[config.mk]
export PLATFORM = asap7
export DESIGN_NAME = hpdcache_repl_ctrl
export DESIGN_NICKNAME = d
export VERILOG_FILES = /design/src/rtl/hpdcache_repl_pkg.sv /design/src/rtl/hpdcache_rr_arbiter.sv /design/src/rtl/hpdcache_repl_ctrl.sv
export SDC_FILE = /design/constraint.sdc
export NUM_CORES = 1
export LEC_CHECK = 0
export BUFFER_PORTS_ARGS = -buffer_cell BUFx2_ASAP7_75t_R
export CAP_MARGIN = 20
export CELL_PAD_IN_SITES_DETAIL_PLACEMENT = 0
export CELL_PAD_IN_SITES_GLOBAL_PLACEMENT = 1
export CORE_ASPECT_RATIO = 0.7
export CORE_MARGIN = 2
export CORE_UTILIZATION = 30
export CORNER = TC
export DETAILED_ROUTE_END_ITERATION = 8
export GPL_ROUTABILITY_DRIVEN = 0
export MAX_ROUTING_LAYER = M5
export PLACE_DENSITY = 0.79
export REMOVE_ABC_BUFFERS = 1
export SLEW_MARGIN = 30
export SYNTH_ARGS = -nofsm -noshare
export SYNTH_HDL_FRONTEND = slang
export SYNTH_SLANG_ARGS = --single-unit
[constraint.sdc]
# times in ps, capacitances in fF
create_clock -name clk_i -period 540 [get_ports clk_i]
set_clock_uncertainty 5 [all_clocks]
set_input_delay 81 -clock clk_i [delete_from_list [all_inputs] [get_ports clk_i]]
set_output_delay 81 -clock clk_i [all_outputs]
set_load 2 [all_outputs]
[src/rtl/hpdcache_repl_pkg.sv]
// Shared types for the replacement controller: FSM states, set/way vectors, index-width helper.
// Latency: n/a (types and constants only).
// Backpressure: n/a.
package hpdcache_repl_pkg;

  localparam int unsigned HPDCACHE_SETS  = 64;
  localparam int unsigned HPDCACHE_WAYS  = 4;
  localparam int unsigned HPDCACHE_SET_W = $clog2(HPDCACHE_SETS);

  typedef logic [HPDCACHE_SET_W-1:0] set_t;
  typedef logic [HPDCACHE_WAYS-1:0]  way_vector_t;

  typedef enum logic [1:0] {
    REPL_IDLE   = 2'd0,
    REPL_LOOKUP = 2'd1,
    REPL_EVICT  = 2'd2,
    REPL_RESP   = 2'd3
  } repl_state_e;

  // Index width for n items, never below one bit.
  function automatic int unsigned idx_width(input int unsigned n);
    return (n > 1) ? $clog2(n) : 1;
  endfunction

endpackage

[src/rtl/hpdcache_rr_arbiter.sv]
// Round-robin arbiter: one-hot grant among N requesters, pointer starts at requester 0.
// Latency: grant is combinational; pointer moves on the cycle advance_i is high.
// Backpressure: none; pointer holds until the grant is consumed via advance_i.
module hpdcache_rr_arbiter
  import hpdcache_repl_pkg::*;
#(
  parameter  int unsigned N  = 2,
  localparam int unsigned IW = idx_width(N)
) (
  input  logic          clk_i,
  input  logic          rst_i,
  input  logic [N-1:0]  req_i,
  input  logic          advance_i,
  output logic [N-1:0]  gnt_o,
  output logic [IW-1:0] gnt_idx_o
);

  logic [IW-1:0] r_ptr;
  logic [IW-1:0] w_idx;
  logic          w_found;

  // Scan requesters starting at the pointer; first active one wins.
  always_comb begin
    gnt_o     = '0;
    gnt_idx_o = '0;
    w_found   = 1'b0;
    w_idx     = '0;
    for (int k = 0; k < int'(N); k++) begin
      w_idx = IW'((int'(r_ptr) + k) % int'(N));
      if (!w_found && req_i[w_idx]) begin
        gnt_o[w_idx] = 1'b1;
        gnt_idx_o    = w_idx;
        w_found      = 1'b1;
      end
    end
  end

  // Pointer moves to the requester after the one just granted.
  always_ff @(posedge clk_i) begin
    if (rst_i) begin
      r_ptr <= '0;
    end else if (advance_i && w_found) begin
      r_ptr <= (int'(gnt_idx_o) == int'(N) - 1) ? '0 : gnt_idx_o + IW'(1);
    end
  end

endmodule

[src/rtl/hpdcache_repl_ctrl.sv]
// Allocation controller: arbitrates requesters, reads the directory, picks a victim, evicts dirty lines, responds.
// Latency: grant->rsp_valid_o is 2 cycles clean, 3 cycles plus evict_ready_i stall for a dirty victim.
// Backpressure: one allocation in flight; evict_valid_o/rsp_valid_o hold until accepted, no grant meanwhile.
module hpdcache_repl_ctrl
  import hpdcache_repl_pkg::*;
#(
  parameter  int unsigned SETS = HPDCACHE_SETS,
  parameter  int unsigned WAYS = HPDCACHE_WAYS,
  parameter  int unsigned REQS = 2,
  localparam int unsigned SW   = $clog2(SETS),
  localparam int unsigned RW   = idx_width(REQS)
) (
  input  logic              clk_i,
  input  logic              rst_i,
  input  logic [REQS-1:0]   req_valid_i,
  output logic [REQS-1:0]   req_ready_o,
  input  logic [REQS*SW-1:0] req_set_i,
  output logic              dir_rd_o,
  output logic [SW-1:0]     dir_rd_set_o,
  input  logic [WAYS-1:0]   dir_valid_i,
  input  logic [WAYS-1:0]   dir_wb_i,
  input  logic [WAYS-1:0]   dir_dirty_i,
  output logic [WAYS-1:0]   sel_dir_valid_o,
  output logic [WAYS-1:0]   sel_dir_wb_o,
  output logic [WAYS-1:0]   sel_dir_dirty_o,
  output logic [SW-1:0]     sel_set_o,
  input  logic [WAYS-1:0]   sel_victim_way_i,
  output logic              repl_o,
  output logic [SW-1:0]     repl_set_o,
  output logic [WAYS-1:0]   repl_way_o,
  output logic              evict_valid_o,
  input  logic              evict_ready_i,
  output logic [SW-1:0]     evict_set_o,
  output logic [WAYS-1:0]   evict_way_o,
  output logic              rsp_valid_o,
  input  logic              rsp_ready_i,
  output logic [RW-1:0]     rsp_id_o,
  output logic [WAYS-1:0]   rsp_way_o,
  output logic              rsp_err_o
);

  repl_state_e     r_state;
  repl_state_e     w_state_nxt;
  logic [SW-1:0]   r_set;
  logic [RW-1:0]   r_id;
  logic [WAYS-1:0] r_way;
  logic            r_err;

  logic            w_grant;
  logic [REQS-1:0] w_gnt;
  logic [RW-1:0]   w_gnt_idx;
  logic [SW-1:0]   w_req_set;
  logic            w_victim_any;
  logic            w_victim_dirty;

  // A grant is only issued from IDLE and never while reset is held.
  assign w_grant        = (r_state == REPL_IDLE) && (|req_valid_i) && !rst_i;
  assign w_req_set      = req_set_i[int'(w_gnt_idx)*int'(SW) +: SW];
  assign w_victim_any   = |sel_victim_way_i;
  // Only a valid line that is also dirty needs a write-back.
  assign w_victim_dirty = |(sel_victim_way_i & dir_valid_i & dir_dirty_i);

  hpdcache_rr_arbiter #(
    .N (REQS)
  ) u_arb (
    .clk_i     (clk_i),
    .rst_i     (rst_i),
    .req_i     (req_valid_i),
    .advance_i (w_grant),
    .gnt_o     (w_gnt),
    .gnt_idx_o (w_gnt_idx)
  );

  // Next-state and output decode; everything forced to 0 while reset is held.
  always_comb begin
    w_state_nxt     = r_state;
    req_ready_o     = '0;
    dir_rd_o        = 1'b0;
    dir_rd_set_o    = '0;
    sel_dir_valid_o = '0;
    sel_dir_wb_o    = '0;
    sel_dir_dirty_o = '0;
    sel_set_o       = '0;
    repl_o          = 1'b0;
    repl_set_o      = '0;
    repl_way_o      = '0;
    evict_valid_o   = 1'b0;
    evict_set_o     = '0;
    evict_way_o     = '0;
    rsp_valid_o     = 1'b0;
    rsp_id_o        = '0;
    rsp_way_o       = '0;
    rsp_err_o       = 1'b0;
    if (!rst_i) begin
      case (r_state)
        REPL_IDLE: begin
          if (w_grant) begin
            req_ready_o  = w_gnt;
            dir_rd_o     = 1'b1;
            dir_rd_set_o = w_req_set;
            w_state_nxt  = REPL_LOOKUP;
          end
        end
        REPL_LOOKUP: begin
          sel_dir_valid_o = dir_valid_i;
          sel_dir_wb_o    = dir_wb_i;
          sel_dir_dirty_o = dir_dirty_i;
          sel_set_o       = r_set;
          if (w_victim_any) begin
            repl_o     = 1'b1;
            repl_set_o = r_set;
            repl_way_o = sel_victim_way_i;
          end
          w_state_nxt = (w_victim_any && w_victim_dirty) ? REPL_EVICT : REPL_RESP;
        end
        REPL_EVICT: begin
          evict_valid_o = 1'b1;
          evict_set_o   = r_set;
          evict_way_o   = r_way;
          if (evict_ready_i) w_state_nxt = REPL_RESP;
        end
        REPL_RESP: begin
          rsp_valid_o = 1'b1;
          rsp_id_o    = r_id;
          rsp_way_o   = r_way;
          rsp_err_o   = r_err;
          if (rsp_ready_i) w_state_nxt = REPL_IDLE;
        end
        default: w_state_nxt = REPL_IDLE;
      endcase
    end
  end

  // State register plus transaction latches (requester, set, victim, error).
  always_ff @(posedge clk_i) begin
    if (rst_i) begin
      r_state <= REPL_IDLE;
      r_set   <= '0;
      r_id    <= '0;
      r_way   <= '0;
      r_err   <= 1'b0;
    end else begin
      r_state <= w_state_nxt;
      if (w_grant) begin
        r_id  <= w_gnt_idx;
        r_set <= w_req_set;
      end
      if (r_state == REPL_LOOKUP) begin
        r_way <= sel_victim_way_i;
        r_err <= !w_victim_any;
      end
    end
  end

endmodule

==> summary.txt, run 1 <==
Status
  – Outcome: complete, no violations

Detailed routing
  – Wire length on M4: between 60 and 70 um
  – Drt wl/cell: 2.075 um
  – Wire length on M2: 222 um
  – M3 WL: 212 um
  – Via count: 1,679
  – Via density per instance: 6.018
  – Remaining routing DRC violations: 0
  – Routed WL: 579 um
  – Antenna viol nets, final: 0
  – DRT Pass-1 Iters: 3
  – DRT iter0 DRCs: 58

Place
  – Worst slack at placement: 199.2 ps
  – Final HPWL DP: slightly below 500 um
  – Area after DPL: 24.68 um^2
  – Port bufs: a little under 90

Setup path
  – R2R setup slack: 318 ps
  – CP Capture Type: output port
  – Worst Path Required: 454 ps
  – Crit-path max FO: 11
  – Crit path arrival time: 280 ps
  – Setup crit start kind: register
  – Crit path kind: register to output port

Floorplan
  – Overall die height: 10.48 um
  – Starting Density: 31.59%
  – Die width: around 13 um
  – Die area: 139.0 um^2
  – Std-Cell Rows: 23
  – IO Pins: 90
  – Core ar.: about 57 um^2

Power and ir drop
  – Power Total: 113.7 uW
  – Pwr Density: 4528 mW/mm^2
  – Leakage power: 0.02397 uW
  – Peak VDD IR: 1924 uV

Global routing
  – Vias in the first global route: around 1,600
  – Pin count of the biggest net entering global routing: 35
  – Gr ovfl total: 0
  – First-pass GRT wire length: 864 um
  – All-layer global routing usage: under 10%

Logic synthesis
  – Mean post-synth cell area: 0.1200 um^2
  – Post-synthesis cell area: 18.01 um^2
  – Yosys reg bits: 15
  – Asr flop ratio synth: 0%
  – Yosys top cell area share: 24.29%
  – Synth warn: 1
  – Top FF cell, synth: DFFHQNx1
  – Yosys top cell by area: DFFHQNx1
  – Synthesized instance count: 150
  – Main area contributors after synthesis: DFFHQNx1 24%, AND2x2 13%, OA21x2 9.6%, NOR2x1 8.7%, OA31x2 7.3%
  – Sequential fraction of the synthesis area: 24.29%
  – Yosys cell types: 24

Timing
  – Post-layout min period: 366.1 ps
  – Tcrit/Tclk final: 67.80%
  – # setup viols final: 0
  – Fmax: between 2000 and 3000 MHz
  – Final setup TNS: 0 ps
  – Worst-margin pin slew: roughly 130 ps
  – RSZ-0062 raised after global routing: no
  – Fin. Hold Viols: 0
  – Final worst slack: 173.9 ps
  – Slew headroom: 59.71%
  – Final Slew Violations: 0

Cells and area
  – Syn-to-layout area delta: 39.44%
  – Fill cells: around 340
  – Most frequent cells in the layout: 92 x BUFx2, 27 x AND2x2, 18 x NOR2x1, 17 x INVx1, 17 x OA21x2
  – Diode count: 0
  – Layout cell share with drive strength beyond 1: 68.67%
  – Fin util: 44.04%
  – Sequential cell area: 4.374 um^2
  – Final design area excluding fillers: 25.11 um^2
  – Area of the multi-input gates: 11.68 um^2
  – Most common cell after layout, fill and taps aside: BUFx2
  – Nets: between 200 and 300

CTS
  – CTS tree: built
  – CTS Hold Buffers Added: 0
  – Root Driver: BUFx2
  – CTS resizes: 0
  – Clock network latency to the later pin of the worst-skew pair: between 40 and 50 ps
  – Post-CTS Setup Inserts: 0
  – Clock sinks: 15
  – CTS Buf Count: 3
  – Htree depth: 1
  – Clock Tree Buf Depth: 2
  – Clk slew on worst S/H paths: 28 ps

Worst hold path
  – Worst min path class: primary input to register

Run
  – Max Cap Viol: 0
stage by stage:
| stage | hold WS, ps | cells |
|---|---|---|
| global placement | 55.66 | 275 |
| CTS | 48.79 | 279 |
| floorplan | 52.99 | 140 |
| global route | 48.89 | 279 |
| finish | 48.94 | 279 |
| detailed placement | 55.87 | 275 |
worst paths after layout:
check | startpoint | endpoint | cells past startpoint
max reg2reg | r_state[0] | r_way[0] | 3
max | r_state[0] | evict_set_o[1] | 4
min | rst_i | u_arb.r_ptr | 2
min reg2reg | r_id | r_id | 1
cell usage after synthesis (2+ instances only):
cell type	n
AND2x2	27
AND3x1	12
AO22x2	5
AO32x2	6
AO33x2	2
AOI211x1	4
BUFx3	4
BUFx6f	5
DFFHQNx1	15
INVx1	17
NOR2x1	18
OA21x2	17
OA31x2	6
OR3x1	2
state kept, by name, indices dropped and copies added, names as in the netlist:
signal / count
u_arb.r_ptr: 1
r_set: 6
r_way: 4
r_state: 2
r_id: 1
r_err: 1
critical path: stages (launching register included):
cell and delay, ps:
DFFHQNx1 74, INVx1 34, OR3x1 74, NOR2x1 24, BUFx2 28
report_power, final:
| part | leakage, uW | total [uW] | internal (uW) | switching [uW] |
|---|---|---|---|---|
| combinational | 0.0201 | 45.8 | 22.6 | 23.1 |
| sequential | 0.00338 | 43.3 | 39.0 | 4.26 |
| clock | 0.000512 | 24.6 | 13.5 | 11.1 |
| total | 0.0240 | 114 | 75.1 | 38.5 |
cell type report:
cell class | instances | area share, %
Clock buffer | 4 | 1.684
Inverter | 18 | 3.194
Multi-Input combinational cell | 107 | 46.52
Sequential cell | 15 | 17.42
Tap cell | 46 | 5.343
Timing Repair Buffer | 89 | 25.84
cells by family (layout without fill, tap and decap cells):
logic type	Yosys count	after routing	share of synthesized area, %
and+or+nand+nor	64	64	32.23
DFF	15	15	24.29
AOI/OAI and AO/OA	43	43	32.63
buffers and inverters	28	111	10.85
metal layers:
| metal | GRT usage (%) | share of wire (%) | vias up |
|---|---|---|---|
| M1 | - | - | 683 |
| M7 | - | 0 | - |
| M5 | 3.531 | 13 | 0 |
| M6 | - | 0 | 0 |
| M4 | 3.092 | 12 | 58 |
| M2 | 9.951 | 38 | 803 |
| M3 | 7.591 | 37 | 135 |
No activity file was read; power rests on OpenSTA's default activity.
==> inputs of run 2 (changes only) <==
--- a/config.mk
+++ b/config.mk
@@ -11,12 +11,12 @@
 export CELL_PAD_IN_SITES_GLOBAL_PLACEMENT = 1
 export CORE_ASPECT_RATIO = 0.7
 export CORE_MARGIN = 2
-export CORE_UTILIZATION = 30
+export CORE_UTILIZATION = 29
 export CORNER = TC
 export DETAILED_ROUTE_END_ITERATION = 8
 export GPL_ROUTABILITY_DRIVEN = 0
 export MAX_ROUTING_LAYER = M5
-export PLACE_DENSITY = 0.79
+export PLACE_DENSITY = 0.8
 export REMOVE_ABC_BUFFERS = 1
 export SLEW_MARGIN = 30
 export SYNTH_ARGS = -nofsm -noshare
==> constraint.sdc (replaced) <==
# times in ps, capacitances in fF
create_clock -name clk_i -period 310 [get_ports clk_i]
set_clock_uncertainty 5 [all_clocks]
set_input_delay 46.5 -clock clk_i [delete_from_list [all_inputs] [get_ports clk_i]]
set_output_delay 46.5 -clock clk_i [all_outputs]
set_load 2 [all_outputs]
==> run 2 against run 1 <==
Compared with the run above:
- cell area increased by 3.4%
- wire length increased by 5.2%
- non-clock buffer count increased by 7
- sequential cell count unchanged
- worst setup slack got worse by 170 ps
- first-iteration DRC count decreased by 33%
==> summary.txt, run 2 (synthesis gave the netlist of run 1 again) <==
Setup path
  – Worst Reg2Reg Path Length in Cells: 4
  – Crit path arrival time: 253 ps
  – Crit-path max FO: 8
  – Worst Path Required: 259 ps
  – Crit path kind: register to output port
  – CP endpoint: dir_rd_set_o[5]
  – Worst setup path start: r_state[0]
  – R2R setup slack: ~99 ps
  – Reg-to-Reg End: r_set[2]
  – CP Capture Type: output port
  – Setup crit start kind: register
  – Worst r2r src: r_state[0]

Cells and area
  – Diode count: 0
  – Layout cell share with drive strength beyond 1: 70.54%
  – Syn-to-layout area delta: 44.13%
  – Max FFs per register: 6
  – Final cell count without fillers: 287
  – Biggest regs: r_set x6, r_way x4, r_state x2
  – Reg with most FFs: r_set
  – Most common cell after layout, fill and taps aside: BUFx2
  – Nets: 276
  – Most frequent cells in the layout: 92 x BUFx2, 27 x AND2x2, 18 x NOR2x1, 17 x OA21x2, 16 x INVx1
  – Fill cells: 332

Timing
  – Post-layout min period: around 300 ps
  – Tcrit/Tclk final: 98.38%
  – Final setup TNS: 0 ps
  – RSZ-0062 raised after global routing: yes
  – Fmax: 3279 MHz
  – Slew headroom: 73.90%
  – Final Slew Violations: 0
  – Worst-margin pin slew: 83.52 ps
  – Fin. Hold Viols: 0
  – # setup viols final: 0

CTS
  – CTS Buf Count: 3
  – Clock sinks: 15
  – Root Driver: BUFx2
  – Htree depth: 1
  – Clk slew on worst S/H paths: 27 ps
  – Clock Tree Buf Depth: 2
  – CTS Hold Buffers Added: 0
  – CTS tree: built
  – Clock network latency to the later pin of the worst-skew pair: ~43 ps

Detailed routing
  – Drt wl/cell: 2.122 um
  – Remaining routing DRC violations: 0
  – Antenna viol nets, final: 0
  – Routed WL: 609 um
  – DRT Pass-1 Iters: 4
  – Via count: 1,754
  – Via density per instance: 6.111
  – DRT iter0 DRCs: 39

Global routing
  – All-layer global routing usage: approximately 6.4%
  – Vias in the first global route: 1,696
  – Gr ovfl total: 0
  – First-pass GRT wire length: 885 um
  – Pin count of the biggest net entering global routing: 35

Floorplan
  – Core ar.: 58.01 um^2
  – Die width: 13.42 um
  – IO Pins: 90
  – Die area: 142.1 um^2
  – Starting Density: slightly above 30%
  – Overall die height: 10.59 um
  – Std-Cell Rows: 23

Power and ir drop
  – Leakage power: between 0.02 and 0.03 uW
  – Psw: 69.57 uW
  – Pwr Density: 7877 mW/mm^2
  – Int Power: 134.8 uW
  – Peak VDD IR: 2653 uV
  – Clk pwr share: a little over a fifth
  – Combinational share of power: 42.6%
  – Switching part of the total: approximately a third
  – Flop pwr share: 36.3%

Place
  – Final HPWL DP: 509.6 um
  – Placed cell count: 280
  – Port bufs: 89

Status
  – Outcome: complete, no violations

Run
  – Max Cap Viol: 0

Worst hold path
  – Worst min path class: primary input to register
run 2: timing repair:
item | in CTS | in global routing
setup buffers | 2 | 0
resized for setup | 0 | 3
setup endpoints to repair | 35 | 35
cloned | 0 | 1
pin swaps | 0 | 0
hold endpoints to repair | 0 | 0
run 2: how the worst min path moves through the flow:
stage | start | end | cells after the start
floorplan | rst_i | r_id | 1
global placement | r_id | r_id | 1
detailed placement | r_id | r_id | 1
CTS | rst_i | u_arb.r_ptr | 2
global route | rst_i | u_arb.r_ptr | 2
finish | rst_i | u_arb.r_ptr | 2
run 2: power groups by stage:
stage / Sequential (uW) / Clock (uW) / Combinational, uW
finish: 74.2 / 43.2 / 87.0
global route: 74.8 / 44.9 / 91.5
CTS: 74.1 / 43.4 / 86.1
detailed placement: 76.9 / 0 / 83.9
global placement: 76.8 / 0 / 83.8
floorplan: 77.3 / 0 / 54.4
run 2: cell type report:
class | instances | area [um^2] | area share (%)
tap | 46 | 1.341 | 5.169
inverter | 18 | 0.8165 | 3.146
clock buffer | 4 | 0.4228 | 1.629
sequential | 15 | 4.374 | 16.85
multi-input combinational | 108 | 11.90 | 45.84
timing repair buffer | 96 | 7.100 | 27.36
run 2: per-stage QoR:
step | worst slack, ps | utilization (%) | instance area (um^2) | hold WS, ps | total power (uW)
floorplan | 56.86 | - | 16.85 | 37.19 | 131.7
global placement | 41.32 | 43.30 | 25.12 | 55.73 | 160.6
detailed placement | 38.95 | 43.30 | 25.12 | 57.25 | 160.8
CTS | 0.6351 | 44.33 | 25.72 | 15.12 | 203.6
global route | -1.556 | 44.73 | 25.95 | 14.38 | 211.2
finish | 5.037 | 44.73 | 25.95 | 15.28 | 204.4
run 2: routing by layer:
metal	global-route usage, %	part of all wire (%)	wire length, um
M7	-	0	0
M6	-	0	0
M5	3.276	13	81
M4	3.026	11	68
M3	8.170	38	234
M2	9.966	37	225
run 2: worst max-delay path: stages (launching register included):
cell and delay [ps]:
DFFHQNx1 72, AND2x4 31, AND4x2 49, AO32x2 36
BUFx2 22
==> inputs of run 3 (changes only) <==
--- a/config.mk
+++ b/config.mk
@@ -8,15 +8,15 @@
 export BUFFER_PORTS_ARGS = -buffer_cell BUFx2_ASAP7_75t_R
 export CAP_MARGIN = 20
 export CELL_PAD_IN_SITES_DETAIL_PLACEMENT = 0
-export CELL_PAD_IN_SITES_GLOBAL_PLACEMENT = 1
+export CELL_PAD_IN_SITES_GLOBAL_PLACEMENT = 2
 export CORE_ASPECT_RATIO = 0.7
 export CORE_MARGIN = 2
-export CORE_UTILIZATION = 29
+export CORE_UTILIZATION = 22
 export CORNER = TC
 export DETAILED_ROUTE_END_ITERATION = 8
 export GPL_ROUTABILITY_DRIVEN = 0
 export MAX_ROUTING_LAYER = M5
-export PLACE_DENSITY = 0.8
+export PLACE_DENSITY = 0.78
 export REMOVE_ABC_BUFFERS = 1
 export SLEW_MARGIN = 30
 export SYNTH_ARGS = -nofsm -noshare
==> run 3 against run 2 <==
Compared with the run above:
- hold slack worse by 5.3 ps
- sequential share of layout area down 0.075 points
- die area rose by 21%
- wire length is 3.9% higher
- sequential cell count unchanged
- fmax barely moved
- non-clock buffer count did not move
- first-iteration DRC count is 54% lower
- clock power up 16%
- register-to-register slack better by 3 ps
- final cell count is 2.4% higher
- clock-buffer cell count did not move
- largest cell class unchanged
==> summary.txt, run 3 (synthesis gave the netlist of run 1 again) <==
Status
  – Outcome: complete, no violations

Power and ir drop
  – Power Total: about 210 uW
  – Leakage power: 0.02512 uW
  – Peak VDD IR: 2423 uV
  – Pwr Density: 8059 mW/mm^2

Floorplan
  – Core ar.: a little under 80 um^2
  – IO Pins: 90
  – Die area: 171.4 um^2
  – Starting Density: 22.99%
  – Std-Cell Rows: 27
  – Die width: between 10 and 15 um
  – Overall die height: 11.57 um

Cells and area
  – Fill cells: 431
  – Biggest regs: r_set x6, r_way x4, r_state x2
  – Nets: 275
  – Max FFs per register: 6
  – Syn-to-layout area delta: 44.78%
  – Most frequent cells in the layout: 89 x BUFx2, 27 x AND2x2, 18 x NOR2x1, 17 x OA21x2, 16 x INVx1
  – Fin util: 33.28%
  – Reg with most FFs: r_set
  – Final cell count without fillers: between 200 and 300
  – Final design area excluding fillers: 26.07 um^2
  – Diode count: 0
  – Layout cell share with drive strength beyond 1: 70.42%
  – Most common cell after layout, fill and taps aside: BUFx2

Timing
  – Fmax: roughly 3300 MHz
  – Slew headroom: between 70 and 80%
  – RSZ-0062 raised after global routing: yes
  – Final Slew Violations: 0
  – # setup viols final: 0
  – Tcrit/Tclk final: 98.47%
  – Worst-margin pin slew: 83.14 ps
  – Post-layout min period: 305.3 ps
  – Final setup TNS: 0 ps
  – Fin. Hold Viols: 0

Setup path
  – Crit-path max FO: 34
  – Setup crit start kind: register
  – CP Capture Type: output port
  – Worst path max stage delay: between 60 and 70 ps
  – CP Cell Sequence: INVx2 -> AND3x4 -> AND3x1 -> BUFx2
  – Crit path kind: register to output port
  – Worst Path Required: 259 ps
  – Crit path arrival time: 254 ps
  – Buf/Inv on CP: 2
  – CP max stage cell: DFFHQNx1
  – Largest delay share family, worst path: simple AND/OR/NAND/NOR gates

Detailed routing
  – Drt wl/cell: 2.153 um
  – DRT iter0 DRCs: 18
  – DRT Pass-1 Iters: 2
  – Remaining routing DRC violations: 0
  – Via density per instance: 5.786
  – Routed WL: between 600 and 700 um
  – Via count: 1,701
  – Antenna viol nets, final: 0

Global routing
  – GRT busiest layer: M2
  – First-pass GRT wire length: 919 um
  – All-layer global routing usage: 5.600%
  – Gr ovfl total: 0
  – Vias in the first global route: 1,667
  – M4 Use GR: 2.495%
  – M2 Use GR: 9.160%
  – M3 usage: between 7 and 8%
  – Pin count of the biggest net entering global routing: 35

CTS
  – Clk slew on worst S/H paths: approximately 19 ps
  – Clock network latency to the later pin of the worst-skew pair: 50 ps
  – CTS tree: built
  – Htree depth: 1
  – Clock sinks: 15
  – Clock Tree Buf Depth: 2
  – Root Driver: BUFx4
  – CTS Buf Count: 3

Worst hold path
  – Worst min path class: primary input to register

Place
  – Placed cell count: 287
  – Area after DPL: 25.27 um^2
  – Port bufs: 89
  – Final HPWL DP: 538.8 um

Run
  – Max Cap Viol: 0
run 3: metrics by stage:
step,hold slack [ps],setup WS (ps)
after floorplan,37.19,56.86
after global placement,56.00,39.37
after detailed placement,55.89,37.80
after CTS,9.902,1.505
after global routing,10.99,-3.657
final,10.03,4.736
run 3: cell type report:
class                      count  area [um^2]  area share, %
multi-input combinational    107        11.69          44.85
clock buffer                   4       0.5103          1.957
inverter                      18       0.8165          3.132
sequential                    15        4.374          16.78
timing repair buffer          96        7.100          27.24
tap                           54        1.575          6.040
run 3: path summary, 6_finish.rpt:
path         startpoint             to  slack [ps]  depth (start not counted)
max          r_state[0]  repl_set_o[3]           5                          4
min               rst_i    u_arb.r_ptr          10                          2
min reg2reg        r_id           r_id          56                          1
max reg2reg  r_state[0]       r_set[0]         102                          4
run 3: layer usage:
metal	wire length, um	vias to the layer above
M1	-	697
M2	251	822
M3	235	121
M4	67	61
M5	78	0
M6	0	0
M7	0	-
run 3: where the power goes:
part / switching, uW / total [uW] / internal, uW
clock: 19.0 / 50.0 / 30.9
combinational: 42.8 / 85.6 / 42.8
sequential: 6.28 / 74.6 / 68.3
total: 68.1 / 210 / 142
run 3: what timing repair did:
| action | 4_1_cts | 5_1_grt |
|---|---|---|
| pin swaps | 1 | 2 |
| setup endpoints to repair | 46 | 21 |
| setup buffers | 2 | 1 |
| resized for setup | 2 | 0 |
| hold buffers | 0 | 0 |
